<file path="src/rtl/elevator_call_arbiter.sv">
// -----------------------------------------------------------------------------
// elevator_call_arbiter
//
// Request scheduler in front of the elevator car controller. Button presses
// from the hall-up, hall-down and car panels are latched into pending
// registers, which also drive the button lamps. Pending calls are issued one
// at a time, round-robin, over a valid/ready port. Each accepted issue is
// followed by a minimum idle gap. A call is cleared when the car controller
// reports that stop as served.
//
// Source index map: car f -> f, hall-up f -> 8+f, hall-down f -> 16+f.
//
// Ports
//   clk, reset       clock; asynchronous active-high reset
//   hall_up[8]       up-button press pulses (bit 7 ignored)
//   hall_down[8]     down-button press pulses (bit 0 ignored)
//   car_req[8]       car-panel press pulses
//   current_floor[3] car position, used for car-call direction
//   emergency        blocks the start of a new issue
//   served_valid     one-cycle pulse: a stop has been completed
//   served_floor[3]  floor of the completed stop
//   served_dir       direction of the completed stop (1 = up)
//   out_valid        issued call presented (registered)
//   out_ready        car controller accepts the call
//   out_floor[3]     floor of the issued call (registered)
//   out_dir          direction of the issued call, 1 = up (registered)
//   pending_up/down/car[8]  pending-call lamps (registered)
//   queue_empty      no call pending (combinational from pending registers)
// -----------------------------------------------------------------------------
module elevator_call_arbiter #(
  parameter int unsigned NUM_SRC     = 24,
  parameter int unsigned HOLD_CYCLES = 4
) (
  input  logic       clk,
  input  logic       reset,
  input  logic [7:0] hall_up,
  input  logic [7:0] hall_down,
  input  logic [7:0] car_req,
  input  logic [2:0] current_floor,
  input  logic       emergency,
  input  logic       served_valid,
  input  logic [2:0] served_floor,
  input  logic       served_dir,
  output logic       out_valid,
  input  logic       out_ready,
  output logic [2:0] out_floor,
  output logic       out_dir,
  output logic [7:0] pending_up,
  output logic [7:0] pending_down,
  output logic [7:0] pending_car,
  output logic       queue_empty
);

  localparam int unsigned IDX_W = 5;
  localparam int unsigned CNT_W = 8;
  localparam logic [IDX_W-1:0] LAST_IDX = IDX_W'(NUM_SRC - 1);
  localparam logic [CNT_W-1:0] GAP_LOAD = CNT_W'(HOLD_CYCLES - 1);

  typedef enum logic [1:0] {
    IDLE  = 2'd0,
    ISSUE = 2'd1,
    GAP   = 2'd2
  } state_t;

  state_t               state;
  logic [NUM_SRC-1:0]   pending;
  logic [NUM_SRC-1:0]   issued;
  logic [NUM_SRC-1:0]   set_vec;
  logic [NUM_SRC-1:0]   clr_vec;
  logic [NUM_SRC-1:0]   hs_set;
  logic [NUM_SRC-1:0]   eligible;
  logic [IDX_W-1:0]     ptr;
  logic [IDX_W-1:0]     winner;
  logic [IDX_W-1:0]     next_ptr;
  logic [CNT_W-1:0]     gap_cnt;
  logic [IDX_W:0]       scan_idx;
  logic [IDX_W-1:0]     pick;
  logic                 found;
  logic [2:0]           pick_floor;
  logic                 pick_dir;
  logic                 handshake;

  // Press vector; the top hall-up and bottom hall-down buttons do not exist.
  assign set_vec = {hall_down & 8'hFE, hall_up & 8'h7F, car_req};

  // Served stop clears the car call at that floor and the hall call in the
  // direction the car was travelling.
  always_comb begin
    clr_vec = '0;
    if (served_valid) begin
      clr_vec[{2'b00, served_floor}] = 1'b1;
      if (served_dir) begin
        clr_vec[{2'b01, served_floor}] = 1'b1;
      end else begin
        clr_vec[{2'b10, served_floor}] = 1'b1;
      end
    end
  end

  assign handshake = (state == ISSUE) && out_ready;

  // A handshake only marks the winner issued if its call survived until now;
  // a same-cycle serve (even with a re-press) leaves it unissued.
  always_comb begin
    hs_set = '0;
    if (handshake && pending[winner] && !clr_vec[winner]) begin
      hs_set[winner] = 1'b1;
    end
  end

  // Pending/issued bookkeeping; a press beats a same-cycle serve.
  always_ff @(posedge clk or posedge reset) begin
    if (reset) begin
      pending <= '0;
      issued  <= '0;
    end else begin
      pending <= (pending & ~clr_vec) | set_vec;
      issued  <= (issued & ~clr_vec) | hs_set;
    end
  end

  assign eligible = pending & ~issued;

  // Round-robin scan starting at ptr, wrapping modulo NUM_SRC.
  always_comb begin
    found    = 1'b0;
    pick     = '0;
    scan_idx = '0;
    for (int unsigned i = 0; i < NUM_SRC; i++) begin
      scan_idx = (IDX_W+1)'(ptr) + (IDX_W+1)'(i);
      if (scan_idx >= (IDX_W+1)'(NUM_SRC)) begin
        scan_idx = scan_idx - (IDX_W+1)'(NUM_SRC);
      end
      if (!found && eligible[scan_idx[IDX_W-1:0]]) begin
        found = 1'b1;
        pick  = scan_idx[IDX_W-1:0];
      end
    end
  end

  // Low three index bits are the floor for every source group. Car calls
  // point up only when the floor is strictly above the car.
  assign pick_floor = pick[2:0];

  always_comb begin
    pick_dir = 1'b0;
    case (pick[4:3])
      2'b00:   pick_dir = (pick[2:0] > current_floor);
      2'b01:   pick_dir = 1'b1;
      default: pick_dir = 1'b0;
    endcase
  end

  assign next_ptr = (winner == LAST_IDX) ? '0 : winner + IDX_W'(1);

  // Issue state machine with registered call outputs.
  always_ff @(posedge clk or posedge reset) begin
    if (reset) begin
      state     <= IDLE;
      out_valid <= 1'b0;
      out_floor <= '0;
      out_dir   <= 1'b0;
      winner    <= '0;
      ptr       <= '0;
      gap_cnt   <= '0;
    end else begin
      case (state)
        IDLE: begin
          if (!emergency && found) begin
            winner    <= pick;
            out_floor <= pick_floor;
            out_dir   <= pick_dir;
            out_valid <= 1'b1;
            state     <= ISSUE;
          end
        end
        ISSUE: begin
          // Call stays presented until accepted, regardless of emergency.
          if (out_ready) begin
            out_valid <= 1'b0;
            ptr       <= next_ptr;
            gap_cnt   <= GAP_LOAD;
            state     <= GAP;
          end
        end
        GAP: begin
          if (gap_cnt == '0) begin
            state <= IDLE;
          end else begin
            gap_cnt <= gap_cnt - CNT_W'(1);
          end
        end
        default: begin
          state     <= IDLE;
          out_valid <= 1'b0;
        end
      endcase
    end
  end

  assign pending_car  = pending[7:0];
  assign pending_up   = pending[15:8];
  assign pending_down = pending[23:16];
  assign queue_empty  = ~|pending;

endmodule

</file>
<file path="config.mk">
export PLATFORM = asap7
export DESIGN_NAME = elevator_call_arbiter
export DESIGN_NICKNAME = d
export VERILOG_FILES = /design/src/rtl/elevator_call_arbiter.sv
export SDC_FILE = /design/constraint.sdc
export NUM_CORES = 1
export LEC_CHECK = 0
export ABC_AREA = 1
export BUFFER_PORTS_ARGS = -buffer_cell BUFx2_ASAP7_75t_R
export CAP_MARGIN = 25
export CORE_MARGIN = 2
export CORE_UTILIZATION = 45
export CORNER = BC
export CTS_CLUSTER_DIAMETER = 15
export DETAILED_ROUTE_END_ITERATION = 7
export GPL_ROUTABILITY_DRIVEN = 0
export PLACE_DENSITY = 0.77
export SLEW_MARGIN = 5
export SYNTH_ARGS = -nofsm -noshare
export SYNTH_HDL_FRONTEND = slang
export SYNTH_SLANG_ARGS = --single-unit
export TNS_END_PERCENT = 20
</file>
<file path="constraint.sdc">
# times in ps, capacitances in fF
create_clock -name clk -period 680 [get_ports clk]
set_input_delay 136 -clock clk [delete_from_list [all_inputs] [get_ports clk]]
set_output_delay 136 -clock clk [all_outputs]
set_load 2 [all_outputs]
</file>
==> results of run 1 <==
==> synthesized netlist by cell type (2+ instances only) <==
| cell | count |
|---|---|
| NAND3x1 | 18 |
| AND2x2 | 40 |
| INVx2 | 9 |
| AO21x1 | 87 |
| AND4x1 | 7 |
| OAI21x1 | 87 |
| OA21x2 | 37 |
| AND5x1 | 3 |
| NAND3x2 | 5 |
| OR2x2 | 4 |
| BUFx2 | 19 |
| NAND2x1 | 109 |
| AOI211x1 | 2 |
| OA22x2 | 4 |
| AO22x1 | 16 |
| OAI22x1 | 4 |
| BUFx4f | 3 |
| BUFx3 | 10 |
| AOI22x1 | 2 |
| NOR3x1 | 11 |
| AND3x1 | 43 |
| DFFASRHQNx1 | 70 |
| NOR3x2 | 5 |
| INVx1 | 175 |
| AOI21x1 | 78 |
| BUFx6f | 2 |
| AO221x1 | 6 |
| AO32x1 | 29 |
| OR4x1 | 7 |
| XOR2x2 | 8 |
| NOR2x2 | 4 |
| OA211x2 | 3 |
| NOR2x1 | 98 |
| OR3x1 | 5 |
==> final cells by class <==
| cell class | instances | area share |
|---|---|---|
| inverters | 186 | 0.06644 |
| clock buffers | 12 | 0.01113 |
| repair buffers | 71 | 0.04487 |
| tie cells | 70 | 0.02435 |
| well taps | 116 | 0.02690 |
| flip-flops and latches | 70 | 0.2110 |
| clock inverters | 4 | 0.002783 |
| multi-input cells | 725 | 0.6125 |
==> per-stage QoR <==
step / util / instances / cell area, sq um / power (mW)
2_1_floorplan: - / 1085 / 117.9 / 0.1405
3_3_place_gp: 0.4975 / 1237 / 123.7 / 0.1500
3_5_place_dp: 0.4975 / 1237 / 123.7 / 0.1502
4_1_cts: 0.5045 / 1253 / 125.4 / 0.2591
5_1_grt: 0.5058 / 1254 / 125.8 / 0.2665
6_report: 0.5058 / 1254 / 125.8 / 0.2601
==> final timing paths <==
check / slack (ps) / from / cells after the start / end
setup / recovery: 67 / ptr[2] / 25 / out_floor[1]
hold / removal: 39 / gap_cnt[7] / 1 / gap_cnt[7]
setup reg to reg: 67 / ptr[2] / 25 / out_floor[1]
hold reg to reg: 39 / gap_cnt[7] / 1 / gap_cnt[7]
max in group asynchronous: 490 / reset / 3 / pending[21]
min in group asynchronous: 106 / reset / 2 / out_valid
==> registers in the layout (all words and copies together) (netlist names) <==
signal and count:
out_floor 2, pending 24, issued 24, state 2, out_dir 1, winner 3, gap_cnt 8, ptr 5
out_valid 1
==> report_power, final <==
part | switching [mW] | total (mW) | internal, mW
Combinational | 0.0260 | 0.0401 | 0.0140
Sequential | 0.00169 | 0.108 | 0.106
Clock | 0.0584 | 0.112 | 0.0535
Total | 0.0862 | 0.260 | 0.174
==> per-layer routing <==
layer / GRT usage / wire length (um) / vias up
M1: - / - / 3568
M5: 0.01886 / 82 / 2
M4: 0.02173 / 369 / 84
M2: 0.1885 / 964 / 5154
M7: 0 / 0 / -
M6: 0 / 0 / 0
M3: 0.1810 / 1495 / 770
==> cells in the final DEF (no fill, tap or decap), types with 2 or more instances in the layout <==
| master | instances |
|---|---|
| BUFx6f | 2 |
| OR4x1 | 7 |
| NAND2x1 | 109 |
| AND5x1 | 3 |
| AO221x1 | 6 |
| AO21x1 | 87 |
| NOR3x2 | 5 |
| DFFASRHQNx1 | 70 |
| OA211x2 | 3 |
| INVx4 | 3 |
| AO32x1 | 29 |
| AND3x1 | 43 |
| BUFx2 | 64 |
| OA22x2 | 4 |
| OA21x2 | 37 |
| BUFx4 | 9 |
| AOI211x1 | 2 |
| NOR2x2 | 4 |
| NAND3x1 | 18 |
| INVx3 | 2 |
| NOR3x1 | 11 |
| NOR2x1 | 98 |
| AND4x1 | 7 |
| OR3x1 | 5 |
| AOI22x1 | 2 |
| XOR2x2 | 8 |
| BUFx3 | 5 |
| AOI21x1 | 78 |
| AND2x2 | 40 |
| OAI22x1 | 4 |
| OAI21x1 | 87 |
| AO22x1 | 16 |
| OR2x2 | 4 |
| INVx1 | 174 |
| TIEHIx1 | 70 |
| NAND3x2 | 5 |
| INVx2 | 10 |
==> kinds of logic (layout without fill, tap and decap cells) <==
kind of cell,after synthesis,after routing,synth area share
simple gates,360,360,0.3155
xor+xnor,9,9,0.01257
other cells,1,70,0.0003809
compound gates,356,356,0.3426
flops,70,70,0.2311
buf+inv,220,273,0.09788
==> impl_metrics.tcl, run 1 <==
set metrics [dict create \
    path_buf_inv 5 \
    final_layout_size_suffix_gt1_frac 0.1854 \
    max_freq_mhz 1632 \
    track_usage 0.08501 \
    power.density_nw_per_um2 2069 \
    post-cts-setup-buffer-count 0 \
    numCtsBuffers 9 \
    leakage_nw 79.21 \
    setup_tns_ps 0 \
    slew_violations 0 \
    cts.path.max_buffers 2 \
    crit_path_end_kind "flip-flop" \
    finalWorstSetupSlack_ps 67.10 \
    synthTopCellsByArea "DFFASRHQNx1 23%, OAI21x1 8.8%, NAND2x1 8.3%" \
    wl_per_cell_um 2.321 \
    grt_pass1_wl_um 4442 \
    maxSlewHeadroom 0.6081 \
    core-area_sq_um 248.6 \
    setup_viol 0 \
    cts_max_level 3 \
    hold_ws_ps 38.92 \
    path_max_fanout 15 \
    ant_nets 0 \
    gr-total-overflow 0 \
    synth_top_area_frac 0.2311 \
    path_clk_slew_ps 18 \
    rows 58 \
    clock_latency_ps 48 \
    fin_crit_sh 0.9013 \
    ys_seq_area_frac 0.2311 \
    synth_cell_type_count 40 \
    ys_ff_latch 70 \
    cts-root-buf "BUFx4" \
    fin_nets 1169 \
    cts_resized 0 \
    place_hpwl_um 2415 \
    grt_pass1_vias 8473 \
    fin_crit_ps 612.9 \
    drt-pass1-iter-count 4 \
    synthFlopType "DFFASRHQNx1" \
    worst_pin_slew_ps 125.4 \
    multi_input_area_sq_um 77.03 \
    fin_skew_ps 3.786 \
    avgSynthCellArea_sq_um 0.1130 \
    nFillCells 1299 \
    hold_violations 0 \
    clock-sinks 70 \
    dieArea_sq_um 399.0 \
    critical-path-slowest-cell "INVx1" \
    route.detailed.drc 0 \
    status "finished clean" \
    routed-via-count 9578 \
    async_flop_share 1.000 \
    seq_area_sq_um 26.54 \
    grt_max_degree 71 \
    initial_core_util 0.4619 \
    cts_tree "built" \
    yosysTopAreaCell "DFFASRHQNx1" \
    ios 66 \
    diodes 0 \
    die_h_um 19.98 \
    crit_path_start_kind "flip-flop" \
    cp.required_ps 722 \
    rsz0062_at_grt "false" \
    critical_path.top_delay_family "simple AND/OR/NAND/NOR gates" \
    port_buffers 63 \
    max_cap_viol_count 0 \
    cts_hold_buf 0 \
    critPathKind "flip-flop to flip-flop" \
    vdd_drop_max_mv 1.175 \
    synthesis.instances 1016 \
    synth-warning-count 1 \
    critPathMaxStageDelay_ps 60 \
    fp.dieW_um 19.98 \
    synth_area_sq_um 114.8 \
    hold_class "flip-flop to flip-flop" \
    areaGrowthSynthToFinish_pct 9.495 \
    drt-total-wl_um 2911 \
    via_per_inst 7.638 \
    crit_arrival_ps 655 \
    pre_cts_slack_ps 74.62 \
    drtIter0Drc 189 \
]
(Power assumes the default switching activity.)
==> run 2, diff against run 1 <==
--- a/config.mk
+++ b/config.mk
@@ -9,14 +9,13 @@
 export BUFFER_PORTS_ARGS = -buffer_cell BUFx2_ASAP7_75t_R
 export CAP_MARGIN = 25
 export CORE_MARGIN = 2
-export CORE_UTILIZATION = 45
+export CORE_UTILIZATION = 50
 export CORNER = BC
 export CTS_CLUSTER_DIAMETER = 15
 export DETAILED_ROUTE_END_ITERATION = 7
 export GPL_ROUTABILITY_DRIVEN = 0
-export PLACE_DENSITY = 0.77
+export PLACE_DENSITY = 0.82
 export SLEW_MARGIN = 5
 export SYNTH_ARGS = -nofsm -noshare
 export SYNTH_HDL_FRONTEND = slang
 export SYNTH_SLANG_ARGS = --single-unit
-export TNS_END_PERCENT = 20
==> run 2 against run 1 <==
Compared with the run above: core utilization up 5.4 points; setup slack improved by 33 ps; final cell count decreased by 0.56%; critical path depth decreased by 2; combinational power about the same; sequential cell count did not move; worst hold slack worse by 1.4 ps.
==> impl_metrics.tcl, run 2 (synthesis results as in run 1) <==
set metrics [dict create \
    max_freq_mhz 1725 \
    setup_viol 0 \
    cts_resized 0 \
    routed-via-count 9524 \
    placed_cell_area_sq_um 123.4 \
    track_usage 0.09308 \
    grt_pass1_vias 8416 \
    r2r_slack_ps 100 \
    path_clk_slew_ps 17 \
    clock_latency_ps 47 \
    crit_path_start_kind "flip-flop" \
    initial_core_util 0.5133 \
    cp.required_ps 714 \
    path_max_fanout 12 \
    leakage_nw 78.69 \
    ios 66 \
    cts_hold_buf 0 \
    crit_path_end "out_dir" \
    cp_num_cells 23 \
    worst_pin_slew_ps 113.3 \
    maxSlewHeadroom 0.6459 \
    placed_cells 1231 \
    slew_violations 0 \
    fin_nets 1169 \
    areaGrowthSynthToFinish_pct 9.051 \
    cts-root-buf "BUFx4" \
    diodes 0 \
    rsz0062_at_grt "false" \
    fin_crit_ps 579.6 \
    startpoint "ptr[1]" \
    setup_tns_ps 0 \
    rows 55 \
    hold_ws_ps 37.57 \
    vdd_drop_max_mv 1.234 \
    path_cells "NAND2x2 > NOR2x1 > NOR2x1 > INVx2 > NAND2x1 > AOI21x1 > OAI21x1 > NOR3x1 > NAND3x1 > NOR3x1 > NAND3x1 > NOR3x1 > NAND3x1 > NOR3x1 > NAND3x1 > NOR3x1 > AND4x1 > AOI21x1 > NAND3x2 > INVx2 > OA21x2 > NAND2x1 > OAI21x1" \
    post-cts-setup-buffer-count 0 \
    cp_common_cell "NOR3x1" \
    wl_m2_um 915 \
    cts.path.max_buffers 2 \
    nFillCells 1185 \
    critical_path.top_delay_family "simple AND/OR/NAND/NOR gates" \
    dr_wl_m3_um 1461 \
    numCtsBuffers 9 \
    gr-total-overflow 0 \
    clock-sinks 70 \
    dieArea_sq_um 366.9 \
    place_hpwl_um 2397 \
    instances_no_fill 1247 \
    max_cap_viol_count 0 \
    critPathMaxStageDelay_ps 86 \
    rr_startpoint "ptr[1]" \
    die_h_um 19.16 \
    fp.dieW_um 19.16 \
    hold_violations 0 \
    path_buf_inv 2 \
    route.detailed.drc 0 \
    port_buffers 63 \
    critPathKind "flip-flop to flip-flop" \
    critical-path-slowest-cell "DFFASRHQNx1" \
    fin_skew_ps 3.440 \
    crit_path_end_kind "flip-flop" \
    hold_class "flip-flop to flip-flop" \
    final_layout_size_suffix_gt1_frac 0.1847 \
    fin_crit_sh 0.8523 \
    mostFrequentLayoutCells "174 x INVx1, 109 x NAND2x1, 98 x NOR2x1" \
    crit_arrival_ps 614 \
    rr_worst_depth 23 \
    cts_tree "built" \
    status "finished clean" \
    core-area_sq_um 223.7 \
    wl_per_cell_um 2.300 \
    grt_pass1_wl_um 4424 \
    via_per_inst 7.638 \
    holdPathStages 1 \
    r2r_end "out_dir" \
    drt-total-wl_um 2868 \
    cts_max_level 3 \
    drt-pass1-iter-count 4 \
    fin_area_sq_um 125.2 \
    finalWorstSetupSlack_ps 100.4 \
    pre_cts_slack_ps 111.4 \
    biggestRegsByFlops "issued: 24 flops, pending: 24 flops, gap_cnt: 8 flops" \
    ant_nets 0 \
    power.density_nw_per_um2 2001 \
    wl_m4_um 412 \
    mostFrequentLayoutCell "INVx1" \
    grt_max_degree 71 \
    drtIter0Drc 247 \
]
[run 2: worst register-to-register path: cells and delay by family (launching register included)]
family	cells	stage delay (ps)
simple gates	16	348
flops	1	86
buf+inv	2	50
compound gates	5	83
[run 2: layout make-up]
class,count,area [sq um],area share
Clock buffer,12,1.298,0.01036
Clock inverter,3,0.2333,0.001863
Inverter,186,8.354,0.06671
Multi-Input combinational cell,725,77.03,0.6150
Sequential cell,70,26.54,0.2119
Tap cell,110,3.208,0.02561
Tie cell,70,3.062,0.02445
Timing Repair Buffer,71,5.526,0.04412
[run 2: through the flow]
| stage | util | total power, mW |
|---|---|---|
| after detailed placement | 0.5515 | 0.1501 |
| after global routing | 0.5598 | 0.2571 |
| after CTS | 0.5584 | 0.2497 |
| after global placement | 0.5515 | 0.1498 |
| final | 0.5598 | 0.2506 |
| after floorplan | - | 0.1405 |
[run 2: report_power, final]
group	switching [mW]	internal [mW]
registers	0.00170	0.106
clock network	0.0548	0.0475
logic	0.0260	0.0140
[run 2: per-layer routing]
| layer | part of all wire | track usage | vias to the layer above |
|---|---|---|---|
| M1 | - | - | 3567 |
| M2 | 0.32 | 0.2079 | 5086 |
| M3 | 0.51 | 0.1983 | 804 |
| M4 | 0.14 | 0.02559 | 67 |
| M5 | 0.027 | 0.01768 | 0 |
| M6 | 0 | 0 | 0 |
| M7 | 0 | 0 | - |
[run 2: worst min-delay path by stage]
stage / start / end / slack (ps)
5_1_grt: gap_cnt[7] / gap_cnt[7] / 39
3_5_place_dp: gap_cnt[7] / gap_cnt[7] / 37
6_report: gap_cnt[7] / gap_cnt[7] / 38
4_1_cts: gap_cnt[7] / gap_cnt[7] / 38
2_1_floorplan: gap_cnt[7] / gap_cnt[7] / 35
3_3_place_gp: gap_cnt[7] / gap_cnt[7] / 36
==> run 3, diff against run 2 <==
--- a/config.mk
+++ b/config.mk
@@ -11,6 +11,7 @@
 export CORE_MARGIN = 2
 export CORE_UTILIZATION = 50
 export CORNER = BC
+export CTS_BUF_LIST = BUFx8_ASAP7_75t_R
 export CTS_CLUSTER_DIAMETER = 15
 export DETAILED_ROUTE_END_ITERATION = 7
 export GPL_ROUTABILITY_DRIVEN = 0
==> run 3 against run 2 <==
Compared with the run above: combinational power barely moved; first-iteration DRC count shrank 18%; sequential cell count is the same; count of clock-buffer cells in the layout fell by 3; non-clock buffer count stayed put; sequential power about the same; clock power up 19%; worst hold slack better by 0.13 ps; wire length decreased by 0.24%; via count up 0.35%; critical path type unchanged.
==> impl_metrics.tcl, run 3 (synthesis results as in run 1) <==
set metrics [dict create \
    clock-sinks 70 \
    fin_util 0.5617 \
    fin_crit_ps 579.1 \
    maxSlewHeadroom 0.6478 \
    slew_violations 0 \
    fin_skew_ps 2.897 \
    path_clk_slew_ps 12 \
    cp.required_ps 707 \
    cts-root-buf "BUFx8" \
    crit_path_start_kind "flip-flop" \
    dieArea_sq_um 366.9 \
    routed-via-count 9557 \
    cts_max_level 3 \
    drt-total-wl_um 2861 \
    cp_common_cell "NOR3x1" \
    numCtsBuffers 9 \
    biggestRegsByFlops "issued: 24 flops, pending: 24 flops, gap_cnt: 8 flops" \
    worst_pin_slew_ps 112.7 \
    place_hpwl_um 2397 \
    grt_pass1_wl_um 4438 \
    mostFrequentLayoutCell "INVx1" \
    clock_power_share 0.448 \
    cts_resized 0 \
    areaGrowthSynthToFinish_pct 9.419 \
    leakage_nw 79.13 \
    r2r_slack_ps 101 \
    cts_hold_buf 0 \
    crit_path_end_kind "flip-flop" \
    initial_core_util 0.5133 \
    ios 66 \
    path_cells "NAND2x2 > NOR2x1 > NOR2x1 > INVx2 > NAND2x1 > AOI21x1 > OAI21x1 > NOR3x1 > NAND3x1 > NOR3x1 > NAND3x1 > NOR3x1 > NAND3x1 > NOR3x1 > NAND3x1 > NOR3x1 > AND4x1 > AOI21x1 > NAND3x2 > INVx2 > OA21x2 > NAND2x1 > OAI21x1" \
    route.detailed.drc 0 \
    setup_viol 0 \
    hold_class "flip-flop to flip-flop" \
    p_int_mw 0.1842 \
    wl_per_cell_um 2.294 \
    die_h_um 19.16 \
    path_max_fanout 12 \
    rows 55 \
    clock_latency_ps 41 \
    gr-total-overflow 0 \
    comb_power_share 0.149 \
    vdd_drop_max_mv 1.164 \
    ant_nets 0 \
    critPathMaxStageDelay_ps 84 \
    via_per_inst 7.664 \
    grt_max_degree 71 \
    final_layout_size_suffix_gt1_frac 0.1829 \
    status "finished clean" \
    share_seq_of_total_power 0.403 \
    hold_violations 0 \
    setup_tns_ps 0 \
    critPathKind "flip-flop to flip-flop" \
    track_usage 0.09330 \
    core-area_sq_um 223.7 \
    power.density_nw_per_um2 2145 \
    cts.path.max_buffers 2 \
    nFillCells 1182 \
    max_freq_mhz 1727 \
    drt-pass1-iter-count 6 \
    cts_tree "built" \
    mostFrequentLayoutCells "176 x INVx1, 109 x NAND2x1, 98 x NOR2x1" \
    critical-path-slowest-cell "DFFASRHQNx1" \
    port_buffers 63 \
    grt_pass1_vias 8444 \
    switching_share 0.3164 \
    crit_arrival_ps 606 \
    drtIter0Drc 202 \
    fin_crit_sh 0.8516 \
    diodes 0 \
    p_switching_mw 0.08528 \
    post-cts-setup-buffer-count 0 \
    rsz0062_at_grt "false" \
    fp.dieW_um 19.16 \
    max_cap_viol_count 0 \
    fin_nets 1169 \
]
==> run 3: layout make-up <==
type	instances	area, sq um	share of cell area
inverters	186	8.354	0.06648
tie cells	70	3.062	0.02436
multi-input cells	725	77.03	0.6129
clock buffers	9	1.575	0.01253
flip-flops and latches	70	26.54	0.2112
well taps	110	3.208	0.02553
repair buffers	71	5.526	0.04397
clock inverters	6	0.3791	0.003017
==> run 3: stage by stage <==
step	setup WS [ps]	power [mW]	std cells	hold WS, ps	instance area (sq um)
2_1_floorplan	209.6	0.1405	1085	34.87	117.9
3_3_place_gp	113.8	0.1498	1231	36.19	123.4
3_5_place_dp	111.4	0.1501	1231	36.99	123.4
4_1_cts	109.3	0.2688	1246	37.90	125.3
5_1_grt	80.08	0.2765	1247	38.70	125.7
6_report	100.9	0.2695	1247	37.70	125.7
==> run 3: power by group through the flow <==
stage	clock network [mW]	logic [mW]	registers, mW
floorplan	0	0.0294	0.111
global placement	0	0.0385	0.111
detailed placement	0	0.0388	0.111
CTS	0.121	0.0389	0.109
global route	0.126	0.0420	0.109
finish	0.121	0.0401	0.109
==> run 3: worst paths after layout <==
check                                start     endpoint  cells after the start
worst max-delay path                ptr[1]      out_dir                     23
worst min-delay path            gap_cnt[7]   gap_cnt[7]                      1
worst max register to register      ptr[1]      out_dir                     23
worst min register to register  gap_cnt[7]   gap_cnt[7]                      1
max in group asynchronous            reset  pending[17]                      3
min in group asynchronous            reset  pending[14]                      2
==> run 3: metal layers <==
| layer | vias to the layer above | GRT usage | wire [um] |
|---|---|---|---|
| M5 | 0 | 0.01801 | 78 |
| M1 | 3566 | - | - |
| M3 | 804 | 0.1989 | 1455 |
| M2 | 5121 | 0.2077 | 911 |
| M6 | 0 | 0 | 0 |
| M4 | 66 | 0.02591 | 415 |
| M7 | - | 0 | 0 |
==> run 3: critical path: cells and delay by family, from the launching register on <==
kind	cells	cell delay [ps]
AOI/OAI and AO/OA	5	83
buffers and inverters	2	48
DFF	1	84
and+or+nand+nor	16	342
